[src/rtl/quickq_pkg.sv]
// Shared types for the quickQueue head controller and the quickNode chain.
// Holds the controller state encoding, default sizes and the chain command bundle.
package quickq_pkg;

   localparam int KEY_W_DEF = 16;
   localparam int DEPTH_DEF = 16;

   typedef enum logic [2:0] {
      INIT,
      IDLE,
      ENQ,
      DEQ,
      DEQ_TAIL,
      GAP
   } quickq_head_state_t;

   typedef struct packed {
      logic write;
      logic read;
      logic reset;
   } quickq_cmd_t;

endpackage

[src/rtl/quickq_shifter.sv]
// Bidirectional KEY_W shift register with beat counter: parallel load + MSB-first
// serial out for enqueue, serial in from node 0 for dequeue.
module quickq_shifter #(
   parameter int KEY_W = 16
) (
   input  logic             clk,
   input  logic             reset_i,
   input  logic             load_i,
   input  logic [KEY_W-1:0] load_data_i,
   input  logic             shift_en_i,
   input  logic             ser_i,
   output logic             ser_o,
   output logic [KEY_W-1:0] shifted_o,
   output logic             last_o
);

   localparam int BEAT_W = (KEY_W > 1) ? $clog2(KEY_W) : 1;

   logic [KEY_W-1:0]  sr_q, sr_d;
   logic [BEAT_W-1:0] beat_q, beat_d;

   assign ser_o     = sr_q[KEY_W-1];
   assign shifted_o = {sr_q[KEY_W-2:0], ser_i};
   assign last_o    = (beat_q == BEAT_W'(KEY_W - 1));

   always_comb begin
      sr_d   = sr_q;
      beat_d = beat_q;
      if (load_i) begin
         sr_d   = load_data_i;
         beat_d = '0;
      end else if (shift_en_i) begin
         sr_d   = shifted_o;
         beat_d = last_o ? '0 : beat_q + BEAT_W'(1);
      end
   end

   always_ff @(posedge clk or posedge reset_i) begin
      if (reset_i) beat_q <= '0;
      else         beat_q <= beat_d;
   end

   // Key bits carry no reset: every use is preceded by a load or a full shift-in.
   always_ff @(posedge clk) begin
      sr_q <= sr_d;
   end

endmodule

[src/rtl/quickq_head.sv]
// Head controller for the bit-serial quickNode chain: handshakes, serialisation,
// chain command pulses and occupancy. Optional counters under QUICKQ_HEAD_STATS_EN.
module quickq_head
   import quickq_pkg::*;
#(
   parameter  int KEY_W = KEY_W_DEF,
   parameter  int DEPTH = DEPTH_DEF,
   localparam int CNT_W = $clog2(DEPTH + 1)
) (
   input  logic             clk,
   input  logic             reset_i,
   input  logic             clear_i,
   input  logic             enq_valid_i,
   output logic             enq_ready_o,
   input  logic [KEY_W-1:0] enq_data_i,
   input  logic             deq_valid_i,
   output logic             deq_ready_o,
   output logic [KEY_W-1:0] deq_data_o,
   output logic             deq_done_o,
   output logic             full_o,
   output logic             empty_o,
   output logic [CNT_W-1:0] count_o,
   output logic             node_data_o,
   input  logic             node_data_i,
   output logic             node_write_o,
   output logic             node_read_o,
   output logic             node_reset_o
`ifdef QUICKQ_HEAD_STATS_EN
   ,
   output logic [31:0]      stat_enq_o,
   output logic [31:0]      stat_deq_o,
   output logic [31:0]      stat_drop_o
`endif
);

   quickq_head_state_t state_q, state_d;
   logic [CNT_W-1:0]   count_q, count_d;
   logic [KEY_W-1:0]   deq_data_q, deq_data_d;
   logic               deq_done_q, deq_done_d;
   logic               clr_rst_q, clr_rst_d;
   quickq_cmd_t        cmd;

   logic               full, empty, in_idle;
   logic               enq_fire, deq_fire;
   logic               sh_load, sh_shift, sh_ser, sh_last;
   logic [KEY_W-1:0]   sh_load_data, sh_shifted;

   assign full    = (count_q == CNT_W'(DEPTH));
   assign empty   = (count_q == '0);
   assign in_idle = (state_q == IDLE);

   assign enq_ready_o = in_idle & ~full & ~clear_i;
   assign deq_ready_o = in_idle & ~empty & ~clear_i;
   assign deq_fire    = deq_valid_i & deq_ready_o;
   assign enq_fire    = enq_valid_i & enq_ready_o & ~deq_fire;

   assign sh_load      = enq_fire | deq_fire;
   assign sh_load_data = enq_fire ? enq_data_i : '0;
   assign sh_shift     = (state_q == ENQ) | (state_q == DEQ) | (state_q == DEQ_TAIL);

   quickq_shifter #(
      .KEY_W(KEY_W)
   ) u_shifter (
      .clk        (clk),
      .reset_i    (reset_i),
      .load_i     (sh_load),
      .load_data_i(sh_load_data),
      .shift_en_i (sh_shift),
      .ser_i      (node_data_i),
      .ser_o      (sh_ser),
      .shifted_o  (sh_shifted),
      .last_o     (sh_last)
   );

   // INIT's chain reset is masked while reset_i is held so every command idles at 0.
   always_comb begin
      cmd.write = (state_q == ENQ);
      cmd.read  = (state_q == DEQ);
      cmd.reset = ((state_q == INIT) & ~reset_i) | clr_rst_q;
   end

   assign node_write_o = cmd.write;
   assign node_read_o  = cmd.read;
   assign node_reset_o = cmd.reset;
   assign node_data_o  = cmd.write & sh_ser;

   assign deq_data_o = deq_data_q;
   assign deq_done_o = deq_done_q;
   assign full_o     = full;
   assign empty_o    = empty;
   assign count_o    = count_q;

   always_comb begin
      state_d    = state_q;
      count_d    = count_q;
      deq_data_d = deq_data_q;
      deq_done_d = 1'b0;
      clr_rst_d  = 1'b0;
      if (clear_i) begin
         state_d   = GAP;
         count_d   = '0;
         clr_rst_d = 1'b1;
      end else begin
         unique case (state_q)
            INIT: state_d = IDLE;
            IDLE: begin
               if (deq_fire)      state_d = DEQ;
               else if (enq_fire) state_d = ENQ;
            end
            ENQ: begin
               if (sh_last) begin
                  count_d = count_q + CNT_W'(1);
                  state_d = GAP;
               end
            end
            DEQ: begin
               if (sh_last) state_d = DEQ_TAIL;
            end
            // Last returned bit arrives here, one cycle after the final read beat.
            DEQ_TAIL: begin
               deq_data_d = sh_shifted;
               deq_done_d = 1'b1;
               count_d    = count_q - CNT_W'(1);
               state_d    = GAP;
            end
            GAP:     state_d = IDLE;
            default: state_d = INIT;
         endcase
      end
   end

   always_ff @(posedge clk or posedge reset_i) begin
      if (reset_i) begin
         state_q    <= INIT;
         count_q    <= '0;
         deq_data_q <= '0;
         deq_done_q <= 1'b0;
         clr_rst_q  <= 1'b0;
      end else begin
         state_q    <= state_d;
         count_q    <= count_d;
         deq_data_q <= deq_data_d;
         deq_done_q <= deq_done_d;
         clr_rst_q  <= clr_rst_d;
      end
   end

`ifdef QUICKQ_HEAD_STATS_EN
   logic [31:0] stat_enq_q, stat_enq_d;
   logic [31:0] stat_deq_q, stat_deq_d;
   logic [31:0] stat_drop_q, stat_drop_d;

   always_comb begin
      stat_enq_d  = stat_enq_q;
      stat_deq_d  = stat_deq_q;
      stat_drop_d = stat_drop_q;
      if (clear_i) begin
         stat_enq_d  = '0;
         stat_deq_d  = '0;
         stat_drop_d = '0;
      end else begin
         if ((state_q == ENQ) && sh_last) stat_enq_d  = stat_enq_q + 32'd1;
         if (state_q == DEQ_TAIL)         stat_deq_d  = stat_deq_q + 32'd1;
         if (in_idle && enq_valid_i && full) stat_drop_d = stat_drop_q + 32'd1;
      end
   end

   always_ff @(posedge clk or posedge reset_i) begin
      if (reset_i) begin
         stat_enq_q  <= '0;
         stat_deq_q  <= '0;
         stat_drop_q <= '0;
      end else begin
         stat_enq_q  <= stat_enq_d;
         stat_deq_q  <= stat_deq_d;
         stat_drop_q <= stat_drop_d;
      end
   end

   assign stat_enq_o  = stat_enq_q;
   assign stat_deq_o  = stat_deq_q;
   assign stat_drop_o = stat_drop_q;
`endif

endmodule

[config.mk]
export PLATFORM = asap7
export DESIGN_NAME = quickq_head
export DESIGN_NICKNAME = d
export VERILOG_FILES = /design/src/rtl/quickq_pkg.sv /design/src/rtl/quickq_shifter.sv /design/src/rtl/quickq_head.sv
export SDC_FILE = /design/constraint.sdc
export NUM_CORES = 1
export LEC_CHECK = 0
export ABC_AREA = 1
export BUFFER_PORTS_ARGS = -buffer_cell BUFx2_ASAP7_75t_R
export CELL_PAD_IN_SITES_DETAIL_PLACEMENT = 0
export CELL_PAD_IN_SITES_GLOBAL_PLACEMENT = 1
export CORE_MARGIN = 1
export CORE_UTILIZATION = 48
export CORNER = BC
export DETAILED_ROUTE_END_ITERATION = 8
export HOLD_SLACK_MARGIN = 2.0
export PLACE_DENSITY_LB_ADDON = 0.1
export SLEW_MARGIN = 10
export SYNTH_ARGS = -nofsm -noshare
export SYNTH_HDL_FRONTEND = slang
export SYNTH_SLANG_ARGS = --single-unit
[constraint.sdc]
# times in ps, capacitances in fF
create_clock -name clk -period 540 [get_ports clk]
set_input_delay 108 -clock clk [delete_from_list [all_inputs] [get_ports clk]]
set_output_delay 108 -clock clk [all_outputs]
set_load 0.5 [all_outputs]
[asap7_excerpts/config.mk]
# Excerpt of asap7/config.mk
# A value set with ?= is a default, which the design's own settings replace.
export DONT_USE_CELLS          = *x1p*_ASAP7* *xp*_ASAP7*
export DONT_USE_CELLS          += SDF* ICG*
export PLACE_DENSITY ?= 0.60
export MIN_ROUTING_LAYER       ?= M2
export MIN_CLK_ROUTING_LAYER   ?= M4
export MAX_ROUTING_LAYER       ?= M7
[asap7_excerpts/tech.lef]
# Excerpt of asap7/lef/asap7_tech_1x_201209.lef
LAYER M2
  TYPE ROUTING ;
  DIRECTION HORIZONTAL ;
  WIDTH 0.018 ;
  PITCH 0.045 0.036 ;
END M2
LAYER M3
  TYPE ROUTING ;
  DIRECTION VERTICAL ;
  PITCH 0.036 ;
  WIDTH 0.018 ;
END M3
LAYER M4
  TYPE ROUTING ;
  DIRECTION HORIZONTAL ;
  PITCH 0.048 ;
  WIDTH 0.024 ;
END M4
LAYER M5
  TYPE ROUTING ;
  DIRECTION VERTICAL ;
  PITCH 0.048 ;
  WIDTH 0.024 ;
END M5
LAYER M6
  TYPE ROUTING ;
  DIRECTION HORIZONTAL ;
  PITCH 0.064 ;
  WIDTH 0.032 ;
END M6
LAYER M7
  TYPE ROUTING ;
  DIRECTION VERTICAL ;
  PITCH 0.064 ;
  WIDTH 0.032 ;
  TYPE ROUTING ;
  DIRECTION VERTICAL ;
END M7
# Excerpt of asap7/lef/asap7sc7p5t_28_R_1x_220121a.lef
SITE asap7sc7p5t
  CLASS CORE ;
  SIZE 0.054 BY 0.270 ;
END asap7sc7p5t
[asap7_excerpts/setRC.tcl]
# Excerpt of asap7/setRC.tcl
# Resistance in kohm and capacitance in fF, per um of wire. Final timing uses extracted values instead.
set_layer_rc -layer M2 -resistance 4.62311E-02 -capacitance 1.84542E-01
set_layer_rc -layer M3 -resistance 3.63251E-02 -capacitance 1.53955E-01
set_layer_rc -layer M4 -resistance 2.03083E-02 -capacitance 1.89434E-01
set_layer_rc -layer M5 -resistance 1.93005E-02 -capacitance 1.71593E-01
set_layer_rc -layer M6 -resistance 1.18619E-02 -capacitance 1.76146E-01
set_layer_rc -layer M7 -resistance 1.25311E-02 -capacitance 1.47030E-01
set_wire_rc -signal -resistance 3.23151E-02 -capacitance 1.73323E-01
set_wire_rc -clock -resistance 5.13971E-02 -capacitance 1.44549E-01
[asap7_excerpts/cells.lib]
/* Parts of the Liberty data used for synthesis and timing (excerpt, values as in the source). It
   holds, for a selection of cell families, the type with the most instances after synthesis of run
   1. Some cells of the worst setup path after synthesis of run 1 are included. Delay tables are
   given for some arcs of that path. Units and nominal conditions, the same in each file, are given
   once. Everything else is left out. */
/* asap7/lib/NLDM/asap7sc7p5t_INVBUF_RVT_FF_nldm_220122.lib.gz */
library (asap7sc7p5t_INVBUF_RVT_FF_nldm_211120) {
  delay_model : table_lookup;
  capacitive_load_unit (1,ff);
  leakage_power_unit : "1pW";
  time_unit : "1ps";
  voltage_unit : "1V";
  nom_temperature : 0;
  nom_voltage : 0.77;
  operating_conditions (PVT_0P77V_0C) {
    process : 1;
    temperature : 0;
    voltage : 0.77;
  }
  cell (INVx1_ASAP7_75t_R) {
    area : 0.04374;
    leakage_power () {
      value : 32.6162;
    }
    pin (Y) {
      direction : output;
      function : "!A";
      max_capacitance : 46.08;
    }
    pin (A) {
      direction : input;
      capacitance : 0.683716;
      rise_capacitance : 0.683678;
      fall_capacitance : 0.683716;
    }
  }
}
/* asap7/lib/NLDM/asap7sc7p5t_OA_RVT_FF_nldm_211120.lib.gz */
library (asap7sc7p5t_OA_RVT_FF_nldm_211120) {
  lu_table_template (delay_template_7x7_x1) {
    variable_1 : input_net_transition;
    variable_2 : total_output_net_capacitance;
  }
  cell (OAI21x1_ASAP7_75t_R) {
    area : 0.11664;
    pin (Y) {
      direction : output;
      function : "(!A1 * !A2) + (!B)";
      max_capacitance : 46.08;
      timing () {
        related_pin : "A2";
        timing_sense : negative_unate;
        timing_type : combinational;
        cell_fall (delay_template_7x7_x1) {
          index_1 ("5, 10, 20, 40, 80, 160, 320");
          index_2 ("0.72, 1.44, 2.88, 5.76, 11.52, 23.04, 46.08");
          values ( \
            "6.1407, 7.62529, 10.5357, 16.291, 27.7669, 50.6991, 96.5487", \
            "7.03989, 8.62288, 11.5487, 17.3292, 28.7951, 51.7664, 97.5718", \
            "8.36556, 10.1542, 13.3661, 19.3591, 30.8321, 53.7934, 99.5353", \
            "10.1684, 12.3779, 16.1787, 22.8269, 34.9538, 57.8568, 103.512", \
            "12.2802, 15.118, 19.957, 28.0669, 41.8763, 65.9036, 111.606", \
            "14.4928, 18.3007, 24.6923, 35.2034, 52.0272, 79.6169, 127.832", \
            "16.2646, 21.3055, 29.7408, 43.5864, 65.4117, 99.0525, 155.253" \
          );
        }
      }
    }
    pin (A1) {
      direction : input;
      capacitance : 1.23921;
      rise_capacitance : 1.23921;
      fall_capacitance : 1.22492;
    }
    pin (A2) {
      direction : input;
      capacitance : 1.07892;
      rise_capacitance : 1.07761;
      fall_capacitance : 1.07892;
    }
    pin (B) {
      direction : input;
      capacitance : 1.37889;
      rise_capacitance : 1.37827;
      fall_capacitance : 1.37889;
    }
  }
}
/* asap7/lib/NLDM/asap7sc7p5t_SIMPLE_RVT_FF_nldm_211120.lib.gz */
library (asap7sc7p5t_SIMPLE_RVT_FF_nldm_250407) {
  lu_table_template (delay_template_7x7) {
    variable_1 : input_net_transition;
    variable_2 : total_output_net_capacitance;
  }
  cell (NAND2x1_ASAP7_75t_R) {
    area : 0.08748;
    pin (Y) {
      direction : output;
      function : "(!A) + (!B)";
      max_capacitance : 46.08;
      timing () {
        related_pin : "B";
        timing_sense : negative_unate;
        timing_type : combinational;
        cell_rise (delay_template_7x7) {
          index_1 ("5, 10, 20, 40, 80, 160, 320");
          index_2 ("0.72, 1.44, 2.88, 5.76, 11.52, 23.04, 46.08");
          values ( \
            "6.22961, 8.31209, 12.2772, 19.9626, 35.14, 65.3641, 125.764", \
            "7.80387, 9.91639, 13.8902, 21.6295, 36.8554, 67.1283, 127.512", \
            "10.0462, 12.84, 17.2648, 25.0184, 40.2995, 70.6058, 131.058", \
            "13.3297, 16.99, 22.7989, 31.8865, 47.2529, 77.6117, 138.115", \
            "18.2496, 23.0692, 30.6842, 42.7136, 61.0688, 91.7357, 152.261", \
            "25.8527, 32.0535, 42.1948, 58.0262, 82.2779, 119.461, 180.477", \
            "38.1517, 46.3585, 59.5284, 80.5217, 112.785, 161.697, 236.168" \
          );
        }
      }
    }
    pin (A) {
      direction : input;
      capacitance : 1.07898;
      rise_capacitance : 1.07898;
      fall_capacitance : 1.04531;
    }
    pin (B) {
      direction : input;
      capacitance : 1.08055;
      rise_capacitance : 1.07894;
      fall_capacitance : 1.08055;
    }
  }
  cell (NOR2x1_ASAP7_75t_R) {
    area : 0.08748;
    cell_leakage_power : 45.8729;
    leakage_power () {
      value : 45.8729;
    }
    pin (Y) {
      direction : output;
      function : "(!A * !B)";
      max_capacitance : 46.08;
    }
    pin (A) {
      direction : input;
      capacitance : 1.08944;
      rise_capacitance : 1.05275;
      fall_capacitance : 1.08944;
    }
    pin (B) {
      direction : input;
      capacitance : 1.10419;
      rise_capacitance : 1.10419;
      fall_capacitance : 1.10223;
    }
  }
}
/* asap7/lib/NLDM/asap7sc7p5t_SEQ_RVT_FF_nldm_220123.lib */
library (asap7sc7p5t_SEQ_RVT_FF_nldm_220123) {
  cell (DFFASRHQNx1_ASAP7_75t_R) {
    area : 0.37908;
    leakage_power () {
      value : 190.671;
    }
    pin (QN) {
      direction : output;
      function : "IQN";
      max_capacitance : 46.08;
    }
    pin (CLK) {
      direction : input;
      capacitance : 0.503152;
      rise_capacitance : 0.503152;
      fall_capacitance : 0.502958;
    }
    pin (D) {
      direction : input;
      capacitance : 0.623429;
      rise_capacitance : 0.623429;
      fall_capacitance : 0.620511;
    }
    pin (RESETN) {
      direction : input;
      capacitance : 0.802909;
      rise_capacitance : 0.802909;
      fall_capacitance : 0.800303;
    }
    pin (SETN) {
      direction : input;
      capacitance : 1.16446;
      rise_capacitance : 1.16211;
      fall_capacitance : 1.16446;
    }
    ff (IQN,IQNN) {
      clear : "!SETN";
      clocked_on : "CLK";
      next_state : "!D";
      preset : "!RESETN";
    }
  }
}
**The excerpt's cells in the synthesized netlist of run 1**

Instances and area:

| cell | number | area of all instances (um2) |
|---|---|---|
| INVx1 | 51 | 2.231 |
| NOR2x1 | 42 | 3.674 |
| DFFASRHQNx1 | 30 | 11.372 |
| NAND2x1 | 25 | 2.187 |
| OAI21x1 | 10 | 1.166 |
| types not in the excerpt (23) | 122 | 17.729 |
| all cells | 280 | 38.360 |

**Worst setup path after synthesis of run 1, arc by arc**

No wires, ideal clock.

- Path type: input to output
- Arrival at the input port: 108.0 ps

Arcs:

| cell | pins | transitions | slew at the input (ps) | fanout | output load (fF) | arc delay (ps) | arrival at the output (ps) |
|---|---|---|---|---|---|---|---|
| INVx1 | A to Y | rise to fall | 0.0 | 31 | 25.09 | 59.5 | 167.5 |
| NAND2x1 | B to Y | fall to rise | 123.4 | 1 | 1.08 | 25.1 | 192.6 |
| OAI21x1 | A2 to Y | rise to fall | 28.4 | 1 | 0.50 | 8.5 | 201.1 |

- Data arrival time: 201.1 ps
- Required time: 432.0 ps
- Slack: 230.9 ps

==> impl_metrics.toml, run 1 <==
[clock_tree]
cts_setup_buffers = 0
h-tree-depth = 2
ctsHoldBuffers = 0
numCtsBuffers = 5
clk_pin_slew_ps = 30
cts-root-buf = "BUFx2"
cts_sinks = 46
clock_latency_ps = 40
cts_tree = "built"
cts_resized = 0
clk_path_buf_depth = 2

[die]
die_y_um = 10.94
coreArea_um2 = 76.98
dieWidth_um = 10.94
die_area_um2 = 119.7
start_util = 0.4983
fp-row-count = 32
top_level_ports = 52

[worst_setup_path]
cp_data_arrival_time_ps = 362
required_ps = 571
start_kind = "primary input"
criticalPathCategory = "in -> reg"
end_kind = "flip-flop"
cp_max_fo = 21

[logic_synthesis]
ys.flop_type = "DFFASRHQNx1"
yosysWarnings = 1
synth.avg_cell_area_um2 = 0.1370
synth_cell_types = 28
async_flop_share = 0.6522
synth-seq-area-share = 0.4181
synthCells = 280
synth_area_um2 = 38.36
synth_seq_cells = 46

[timing]
slew_headroom = 0.3207
min_period_over_period = 0.6122
fmaxAchievable_mhz = 3025
hold_violations = 0
rsz0062_at_grt = "false"
final_max_slew_viol_count = 0
timing.setup.tns_ps = 0
min_period_ps = 330.6
setup_violations = 0
worstMarginPinSlew_ps = 217.4
skew_ps = 3.525

[route]
ant_nets = 0
vias = 2438
vias_per_cell = 5.819
drc_errors = 0
firstDrtPassIters = 2
drt-total-wl_um = 634
avgRoutedWirePerCell_um = 1.513
drt_iter0_markers = 46

[global_routing]
grt_max_degree = 34
grtUsageTotal = 0.06679
use_m4 = 0.02493
grt.m3_usage = 0.1267
grt_pass1_vias = 2374
top_usage_layer = "M2"
use_m2 = 0.1510
grt_pass1_wl_um = 1059
grt-ovfl-total = 0

[cells_and_area]
seqCellArea_um2 = 16.04
nets = 378
drive_gt1_frac = 0.2676
fillers = 472
antenna_cells = 0
stdcell_count = 419
syn2layout_area_growth_pct = 16.65
multi_input_area_um2 = 18.55

[pwr]
ir_drop_uv = 3656
sw_frac_of_total = 0.4280
intPower_mw = 0.4697
p_switching_mw = 0.3515
p_leak_nw = 22.15
seqPwrFrac = 0.350
p_clk_frac = 0.102
pwr-share-comb = 0.548
powerDensity_mw_per_mm2 = 18350

[place]
dp_cells = 411
gp_congestion = 0.5782
dp_hpwl_um = 474.5
io_buffers = 51

[worst_hold_path]
worstHoldPathType = "reg -> reg"

[outcome]
status = "completed"

[job]
drv_cap = 0
## cells in the final DEF, fill, tap and decap left out, drive strengths merged
cell type	synthesis	layout
DFFHQN	16	16
INV	51	51
FA	2	2
NAND3	2	2
AO21	18	18
OR2	1	1
AND2	8	8
AND3	5	5
AOI211	2	2
OR4	2	2
AOI21	4	4
NOR2	59	59
NOR3	3	3
XOR2	3	3
DFFASRHQN	30	30
BUF	14	60
OAI22	3	3
OAI21	10	10
OA21	1	1
AOI22	15	15
TIEHI	1	30
XNOR2	1	1
NAND2	29	29
## cell type report
cell class | instances | share of cell area
timing repair buffer | 52 | 0.08504
inverter | 51 | 0.04985
clock buffer | 8 | 0.02118
sequential | 46 | 0.3584
tie | 30 | 0.02933
tap | 64 | 0.04171
multi-input combinational | 168 | 0.4145
## routing by layer
metal,routed length (µm),part of all wire,vias up
M1,-,-,974
M2,272,0.43,1330
M5,27,0.043,0
M3,290,0.46,102
M4,44,0.069,32
M6,0,0,0
M7,0,0,-
## cell families after synthesis
kind of cell,share of synthesized area
XOR/XNOR,0.01672
adder cells (fa/ha/maj),0.01064
AO/OA/AOI/OAI,0.1638
other,0.001140
AND/OR/NAND/NOR,0.2923
flip-flops,0.4181
buffers and inverters,0.09730
## Yosys cell counts (2+ instances only)
library cell  count  share of area
OR4x1             2         0.0053
BUFx2             7          0.013
DFFHQNx1         16           0.12
NAND2x2           4          0.015
AND2x2            7          0.016
BUFx6f            6          0.023
XOR2x2            3          0.013
INVx1            51          0.058
AOI22x1          15          0.057
DFFASRHQNx1      30           0.30
AOI21x1           4          0.012
AO21x1           18          0.041
NAND2x1          25          0.057
AND3x1            5          0.011
NAND3x1           2         0.0084
AOI211x1          2         0.0091
NOR3x1            3          0.013
FAx1              2          0.011
NOR2x1           42          0.096
NOR2x2           17          0.065
OAI21x1          10          0.030
OAI22x1           3          0.011
## sequential cells by signal, summed over array words and instances, names as in the netlist
register          cells
deq_done_o            1
state_q               3
count_o               5
u_shifter.beat_q      4
u_shifter.sr_q       16
clr_rst_q             1
deq_data_o           16
## power by group through the flow
| stage | Combinational (mW) | Clock, mW | Sequential [mW] |
|---|---|---|---|
| CTS | 0.455 | 0.0847 | 0.288 |
| global route | 0.476 | 0.0872 | 0.292 |
| finish | 0.450 | 0.0834 | 0.288 |
| floorplan | 0.415 | 0 | 0.282 |
| global placement | 0.451 | 0 | 0.292 |
| detailed placement | 0.453 | 0 | 0.293 |
## final timing paths
kind,cells after the start,slack (ps),endpoint,start
worst max-delay path,8,209,u_shifter.sr_q[3]$_DFFE_PP_,clear_i
worst min register to register,1,40,u_shifter.beat_q[3]$_DFFE_PP0P_,u_shifter.beat_q[3]$_DFFE_PP0P_
worst max register to register,7,219,u_shifter.sr_q[3]$_DFFE_PP_,count_o[0]$_DFFE_PP0P_
worst min-delay path,1,40,u_shifter.beat_q[3]$_DFFE_PP0P_,u_shifter.beat_q[3]$_DFFE_PP0P_
min in group asynchronous,3,87,deq_data_o[5]$_DFFE_PP0P_,reset_i
max in group asynchronous,3,429,deq_data_o[15]$_DFFE_PP0P_,reset_i
## per-stage QoR
stage / setup WS [ps] / cell area [µm²] / util / hold slack (ps) / power (mW)
floorplan: 230.9 / 39.63 / - / 37.78 / 0.6966
global placement: 168.7 / 43.80 / 0.5689 / 39.22 / 0.7426
CTS: 211.5 / 44.75 / 0.5813 / 39.91 / 0.8282
detailed placement: 164.7 / 43.80 / 0.5689 / 39.68 / 0.7461
finish: 209.4 / 44.75 / 0.5813 / 39.66 / 0.8213
global route: 203.8 / 44.75 / 0.5813 / 41.35 / 0.8552
## worst max-delay path: stages
cell and delay, ps:
BUFx2 16, NOR2x1 13, NAND2x2 13, AOI211x1 40
NOR2x2 60, NAND2x2 68, NOR2x1 24, NOR2x2 9
(Power assumes the default switching activity.)
==> run 2, diff against run 1 <==
--- a/config.mk
+++ b/config.mk
@@ -10,7 +10,7 @@
 export CELL_PAD_IN_SITES_DETAIL_PLACEMENT = 0
 export CELL_PAD_IN_SITES_GLOBAL_PLACEMENT = 1
 export CORE_MARGIN = 1
-export CORE_UTILIZATION = 48
+export CORE_UTILIZATION = 45
 export CORNER = BC
 export DETAILED_ROUTE_END_ITERATION = 8
 export HOLD_SLACK_MARGIN = 2.0
==> constraint.sdc (replaced) <==
# times in ps, capacitances in fF
create_clock -name clk -period 310 [get_ports clk]
set_input_delay 62 -clock clk [delete_from_list [all_inputs] [get_ports clk]]
set_output_delay 62 -clock clk [all_outputs]
set_load 0.5 [all_outputs]
==> run 2 against run 1 <==
Against the previous run:
- clock skew is 1.4 ps higher
- power increased by 72%
- setup slack lost 160 ps
- clock power increased by 47%
- combinational power is 77% higher
- sequential power up 72%
- wire length is 5.2% higher
- cell count increased by 1.7%
- global-route usage is 0.23 points higher
==> impl_metrics.toml, run 2 (synthesis gave the netlist of run 1 again) <==
[clock_tree]
clk_path_buf_depth = 2
clock_latency_ps = 43
cts_setup_buffers = 0
clk_pin_slew_ps = 32
cts_sinks = 46
numCtsBuffers = 5
ctsHoldBuffers = 0
cts-root-buf = "BUFx2"
h-tree-depth = 2
cts_resized = 0
cts_tree = "built"

[die]
dieWidth_um = 11.23
die_y_um = 11.23
coreArea_um2 = 81.79
fp-row-count = 33
start_util = 0.4690
top_level_ports = 52
die_area_um2 = 126.2

[timing]
rsz0062_at_grt = "false"
min_period_ps = 256.0
worstMarginPinSlew_ps = 87.68
setup_violations = 0
timing.setup.tns_ps = 0
final_max_slew_viol_count = 0
skew_ps = 4.938
hold_violations = 0
slew_headroom = 0.7260
fmaxAchievable_mhz = 3907
min_period_over_period = 0.8257

[worst_setup_path]
crit_path_cell_trace = "NAND2x1 > NOR2x1 > AOI211x1 > NOR2x2 > BUFx3 > NAND2x2 > NAND2x1 > OAI21x1"
rrSetupSlack_ps = 54
slowest_stage = "DFFASRHQNx1"
start_kind = "flip-flop"
criticalPathCategory = "reg -> reg"
end_kind = "flip-flop"
required_ps = 338
ff2ff_path_depth = 8
cp_data_arrival_time_ps = 284
crit_family = "simple AND/OR/NAND/NOR gates"
path_buf_inv = 1
r2r_start = "count_o[0]$_DFFE_PP0P_"
critPathMostFrequentCell = "NAND2x1"
cp_max_fo = 20
max_stage_delay_ps = 62
r2r_end = "state_q[0]$_DFFE_PP0P_"

[place]
gp_congestion = 0.5186
dpl-instance-area_um2 = 44.29
io_buffers = 51
dp_hpwl_um = 505.5

[global_routing]
grt_pass1_wl_um = 1097
grt-ovfl-total = 0
grt_pass1_vias = 2275
grtUsageTotal = 0.06909
grt_max_degree = 31

[cells_and_area]
final_common_cell = "BUFx2"
antenna_cells = 0
drive_gt1_frac = 0.2778
fin_area_um2 = 45.05
nets = 383
layout_common_cells = "56 x BUFx2, 51 x INVx1, 42 x NOR2x1"
syn2layout_area_growth_pct = 17.45

[pwr]
p_clk_frac = 0.087
pwr-share-comb = 0.563
p_switching_mw = 0.6218
ir_drop_uv = 6651
sw_frac_of_total = 0.4394
powerDensity_mw_per_mm2 = 31410
p_leak_nw = 22.37
intPower_mw = 0.7933
seqPwrFrac = 0.350

[route]
drt-total-wl_um = 667
drc_errors = 0
ant_nets = 0
vias = 2473
drt_iter0_markers = 31
vias_per_cell = 5.805
firstDrtPassIters = 2
avgRoutedWirePerCell_um = 1.566

[worst_hold_path]
hold_path_depth = 1
min_from = "clear_i"
hold-path-endpoint = "clr_rst_q$_DFF_PP0_"
worstHoldPathType = "in -> reg"

[outcome]
status = "completed"

[job]
drv_cap = 0
-- run 2: layer usage --
layer  part of all wire  wire, µm  vias to the layer above  GRT usage
M4                 0.11        71                       26    0.02776
M1                    -         -                      984          -
M3                 0.43       288                      121     0.1174
M7                    0         0                        -          0
M2                 0.43       285                     1342     0.1772
M5                0.033        22                        0    0.02044
M6                    0         0                        0          0
-- run 2: how the worst max path moves through the flow --
| stage | startpoint | endpoint | cells after the start |
|---|---|---|---|
| 3_3_place_gp | clear_i | u_shifter.sr_q[0]$_DFFE_PP_ | 8 |
| 3_5_place_dp | clear_i | u_shifter.sr_q[12]$_DFFE_PP_ | 8 |
| 2_1_floorplan | state_q[2]$_DFFE_PP0P_ | count_o[3]$_DFFE_PP0P_ | 10 |
| 4_1_cts | count_o[3]$_DFFE_PP0P_ | u_shifter.sr_q[12]$_DFFE_PP_ | 7 |
| 5_1_grt | count_o[3]$_DFFE_PP0P_ | u_shifter.sr_q[14]$_DFFE_PP_ | 7 |
| 6_report | count_o[0]$_DFFE_PP0P_ | state_q[0]$_DFFE_PP0P_ | 8 |
-- run 2: power by group through the flow --
stage	Combinational (mW)	Clock, mW	Sequential, mW
2_1_floorplan	0.723	0	0.491
3_3_place_gp	0.799	0	0.503
3_5_place_dp	0.803	0	0.504
4_1_cts	0.805	0.126	0.496
5_1_grt	0.841	0.132	0.503
6_report	0.797	0.123	0.495
-- run 2: metrics by stage --
step / hold WS [ps] / std cells / setup slack, ps / utilization / total power, mW
final: 19.94 / 426 / 54.04 / 0.5508 / 1.415
after global routing: 17.38 / 426 / 40.85 / 0.5508 / 1.476
after CTS: 19.40 / 426 / 52.28 / 0.5508 / 1.427
after detailed placement: 39.33 / 418 / 46.91 / 0.5415 / 1.306
after global placement: 39.40 / 418 / 50.85 / 0.5415 / 1.302
after floorplan: 37.78 / 309 / 66.16 / - / 1.213
-- run 2: final cells by class --
cell class | instances | area, µm²
flip-flops and latches | 46 | 16.04
inverters | 51 | 2.231
clock inverters | 1 | 0.1021
tie cells | 30 | 1.312
fillers | 486 | 36.74
clock buffers | 7 | 0.6561
multi-input cells | 168 | 18.55
repair buffers | 57 | 4.243
well taps | 66 | 1.925
==> run 3, diff against run 2 <==
--- a/config.mk
+++ b/config.mk
@@ -5,12 +5,12 @@
 export SDC_FILE = /design/constraint.sdc
 export NUM_CORES = 1
 export LEC_CHECK = 0
-export ABC_AREA = 1
+export ABC_AREA = 0
 export BUFFER_PORTS_ARGS = -buffer_cell BUFx2_ASAP7_75t_R
 export CELL_PAD_IN_SITES_DETAIL_PLACEMENT = 0
 export CELL_PAD_IN_SITES_GLOBAL_PLACEMENT = 1
 export CORE_MARGIN = 1
-export CORE_UTILIZATION = 45
+export CORE_UTILIZATION = 40
 export CORNER = BC
 export DETAILED_ROUTE_END_ITERATION = 8
 export HOLD_SLACK_MARGIN = 2.0
==> constraint.sdc (replaced) <==
# times in ps, capacitances in fF
create_clock -name clk -period 215 [get_ports clk]
set_input_delay 43 -clock clk [delete_from_list [all_inputs] [get_ports clk]]
set_output_delay 43 -clock clk [all_outputs]
set_load 0.5 [all_outputs]
==> run 3 against run 2 <==
Against the previous run:
- the flow now finishes with violations (negative setup slack)
- flip-flop and latch count stayed put
- register-to-register slack got worse by 55 ps
- final area fell by 3.5%
- via count fell by 3.8%
- largest power group unchanged
- core utilization is 4.1 points lower
==> impl_metrics.toml, run 3 <==
[worst_hold_path]
hold_path_depth = 1
worstHoldPathType = "in -> reg"

[die]
start_util = 0.4080
die_area_um2 = 128.3
fp-row-count = 34
top_level_ports = 52
die_y_um = 11.33
coreArea_um2 = 85.26
dieWidth_um = 11.33

[route]
wl_m4_um = 50
top_layer = "M5"
vias_per_cell = 5.744
wl_m2_um = 258
wl_m3_um = 315
avgRoutedWirePerCell_um = 1.572
drt-total-wl_um = 651
drt_iter0_markers = 58
firstDrtPassIters = 2
ant_nets = 0
drc_errors = 0
vias = 2378

[worst_setup_path]
ff2ff_path_depth = 8
criticalPathCategory = "reg -> reg"
cp_data_arrival_time_ps = 247
cp_max_fo = 3
start_kind = "flip-flop"
end_kind = "flip-flop"
required_ps = 246

[timing]
slew_headroom = 0.6732
fmaxAchievable_mhz = 4634
setup_violations = 1
worst_slack_ps = -0.8090
min_period_over_period = 1.004
worstMarginPinSlew_ps = 104.6
hold_ws_ps = 5.316
skew_ps = 3.723
final_max_slew_viol_count = 0
rsz0062_at_grt = "true"
min_period_ps = 215.8
hold_violations = 0

[logic_synthesis]
synth.area.top_cells = "DFFASRHQNx1 33%, DFFHQNx1 13%, NAND2x1 9.3%"
synth-seq-area-share = 0.4610
yosys.area.top_type = "DFFASRHQNx1"
ys.flop_type = "DFFASRHQNx1"
synth.avg_cell_area_um2 = 0.1420
synth_cell_types = 38
yosysWarnings = 1
synth_area_um2 = 34.79
synth_most_common_cell = "NAND2x1"
synthCells = 245
async_flop_share = 0.6522
yosysTopAreaCellShare = 0.3269
ys_top_cells_by_count = "37 x NAND2x1, 35 x INVx1, 30 x DFFASRHQNx1"
synth_seq_cells = 46

[global_routing]
grt-ovfl-total = 0
grtUsageTotal = 0.06473
grt_pass1_wl_um = 1053
grt_pass1_vias = 2359
grt_max_degree = 22

[cells_and_area]
final_common_cell = "BUFx2"
fillers = 492
layout_common_cells = "56 x BUFx2, 37 x NAND2x1, 33 x INVx1"
nets = 369
syn2layout_area_growth_pct = 25.02
drive_gt1_frac = 0.3815
fin_area_um2 = 43.49
antenna_cells = 0

[pwr]
powerDensity_mw_per_mm2 = 37890
total_power_mw = 1.648
p_leak_nw = 23.92
ir_drop_uv = 6966

[clock_tree]
cts_sinks = 46
h-tree-depth = 2
numCtsBuffers = 5
cts-root-buf = "BUFx2"
clock_latency_ps = 41
ctsHoldBuffers = 0
cts_tree = "built"
clk_path_buf_depth = 2
clk_pin_slew_ps = 30

[outcome]
status = "finished, violations left"
failed_checks = "negative setup slack"

[place]
dpl-instance-area_um2 = 42.08
io_buffers = 51
gp_congestion = 0.5309
dp_hpwl_um = 493.7

[job]
drv_cap = 0
[run 3: changes by cell type in the layout (fill, tap and decap cells not counted), sizes merged, moves of 3 or more]
cell	delta
OAI21	-8
BUF	+21
OAI22	-3
AO21	+6
INV	-13
OA21	+18
NAND2	+10
NOR3	-3
NOR2	-55
XOR2	-3
AND4	+3
OR3	+3
[run 3: report_power, final]
part           total (mW)  switching, mW  leakage, nW  internal [mW]
logic               0.831          0.401         17.7          0.430
registers           0.667          0.110         5.83          0.557
clock network       0.150          0.104        0.353         0.0462
[run 3: metrics by stage]
stage	setup TNS (ps)	cells	setup WS, ps	util
6_report	-0.8090	414	-0.8090	0.5101
5_1_grt	-18.85	414	-7.207	0.5101
4_1_cts	-0.7995	411	-0.7402	0.5048
3_5_place_dp	0	399	10.46	0.4935
3_3_place_gp	0	399	14.00	0.4935
2_1_floorplan	-9.715	274	-9.416	-
[run 3: path summary, 6_finish.rpt]
| kind | start | endpoint | slack [ps] |
|---|---|---|---|
| min in group asynchronous | reset_i | u_shifter.beat_q[3]$_DFFE_PP0P_ | 23 |
| max in group asynchronous | reset_i | deq_data_o[10]$_DFFE_PP0P_ | 136 |
| worst min-delay path | clear_i | clr_rst_q$_DFF_PP0_ | 5 |
| worst min register to register | u_shifter.sr_q[15]$_DFFE_PP_ | u_shifter.sr_q[15]$_DFFE_PP_ | 37 |
| worst max-delay path | state_q[1]$_DFFE_PP0P_ | count_o[4]$_DFFE_PP0P_ | -0.8 |
| worst max register to register | state_q[1]$_DFFE_PP0P_ | count_o[4]$_DFFE_PP0P_ | -0.8 |
[run 3: cell families after synthesis]
kind of cell,synth area share
AO/OA/AOI/OAI,0.2267
XOR/XNOR,0.01383
adder cells (fa/ha/maj),0.01174
buffers and inverters,0.09220
flip-flops,0.4610
other,0.001257
AND/OR/NAND/NOR,0.1932
[run 3: timing repair]
action | in CTS | in global routing
pin swaps | 2 | 1
setup buffers | 4 | 3
gates resized for setup | 2 | 5
setup endpoints to repair | 3 | 13
endpoints found under the hold margin | 0 | 0
[run 3: area by class of cell]
| class | instances | area [µm²] | share of cell area |
|---|---|---|---|
| flip-flops and latches | 46 | 16.04 | 0.3688 |
| inverters | 38 | 1.764 | 0.04056 |
| repair buffers | 78 | 6.197 | 0.1425 |
| clock inverters | 1 | 0.07290 | 0.001676 |
| clock buffers | 7 | 0.5103 | 0.01173 |
| tie cells | 30 | 1.312 | 0.03017 |
| well taps | 68 | 1.983 | 0.04559 |
| multi-input cells | 146 | 15.62 | 0.3590 |
[run 3: per-layer routing]
metal,up-vias,track usage
M1,966,-
M2,1279,0.1368
M3,99,0.1319
M4,34,0.02698
M5,0,0.02099
M6,0,0
M7,-,0
[run 3: critical path: stages, from the launching register on]
cell and delay [ps]:
DFFASRHQNx1 47, BUFx3 17, AND2x4 15, NAND2x2 10, FAx1 24, OR5x1 34
AO32x1 24, XNOR2x2 21, AND2x2 14
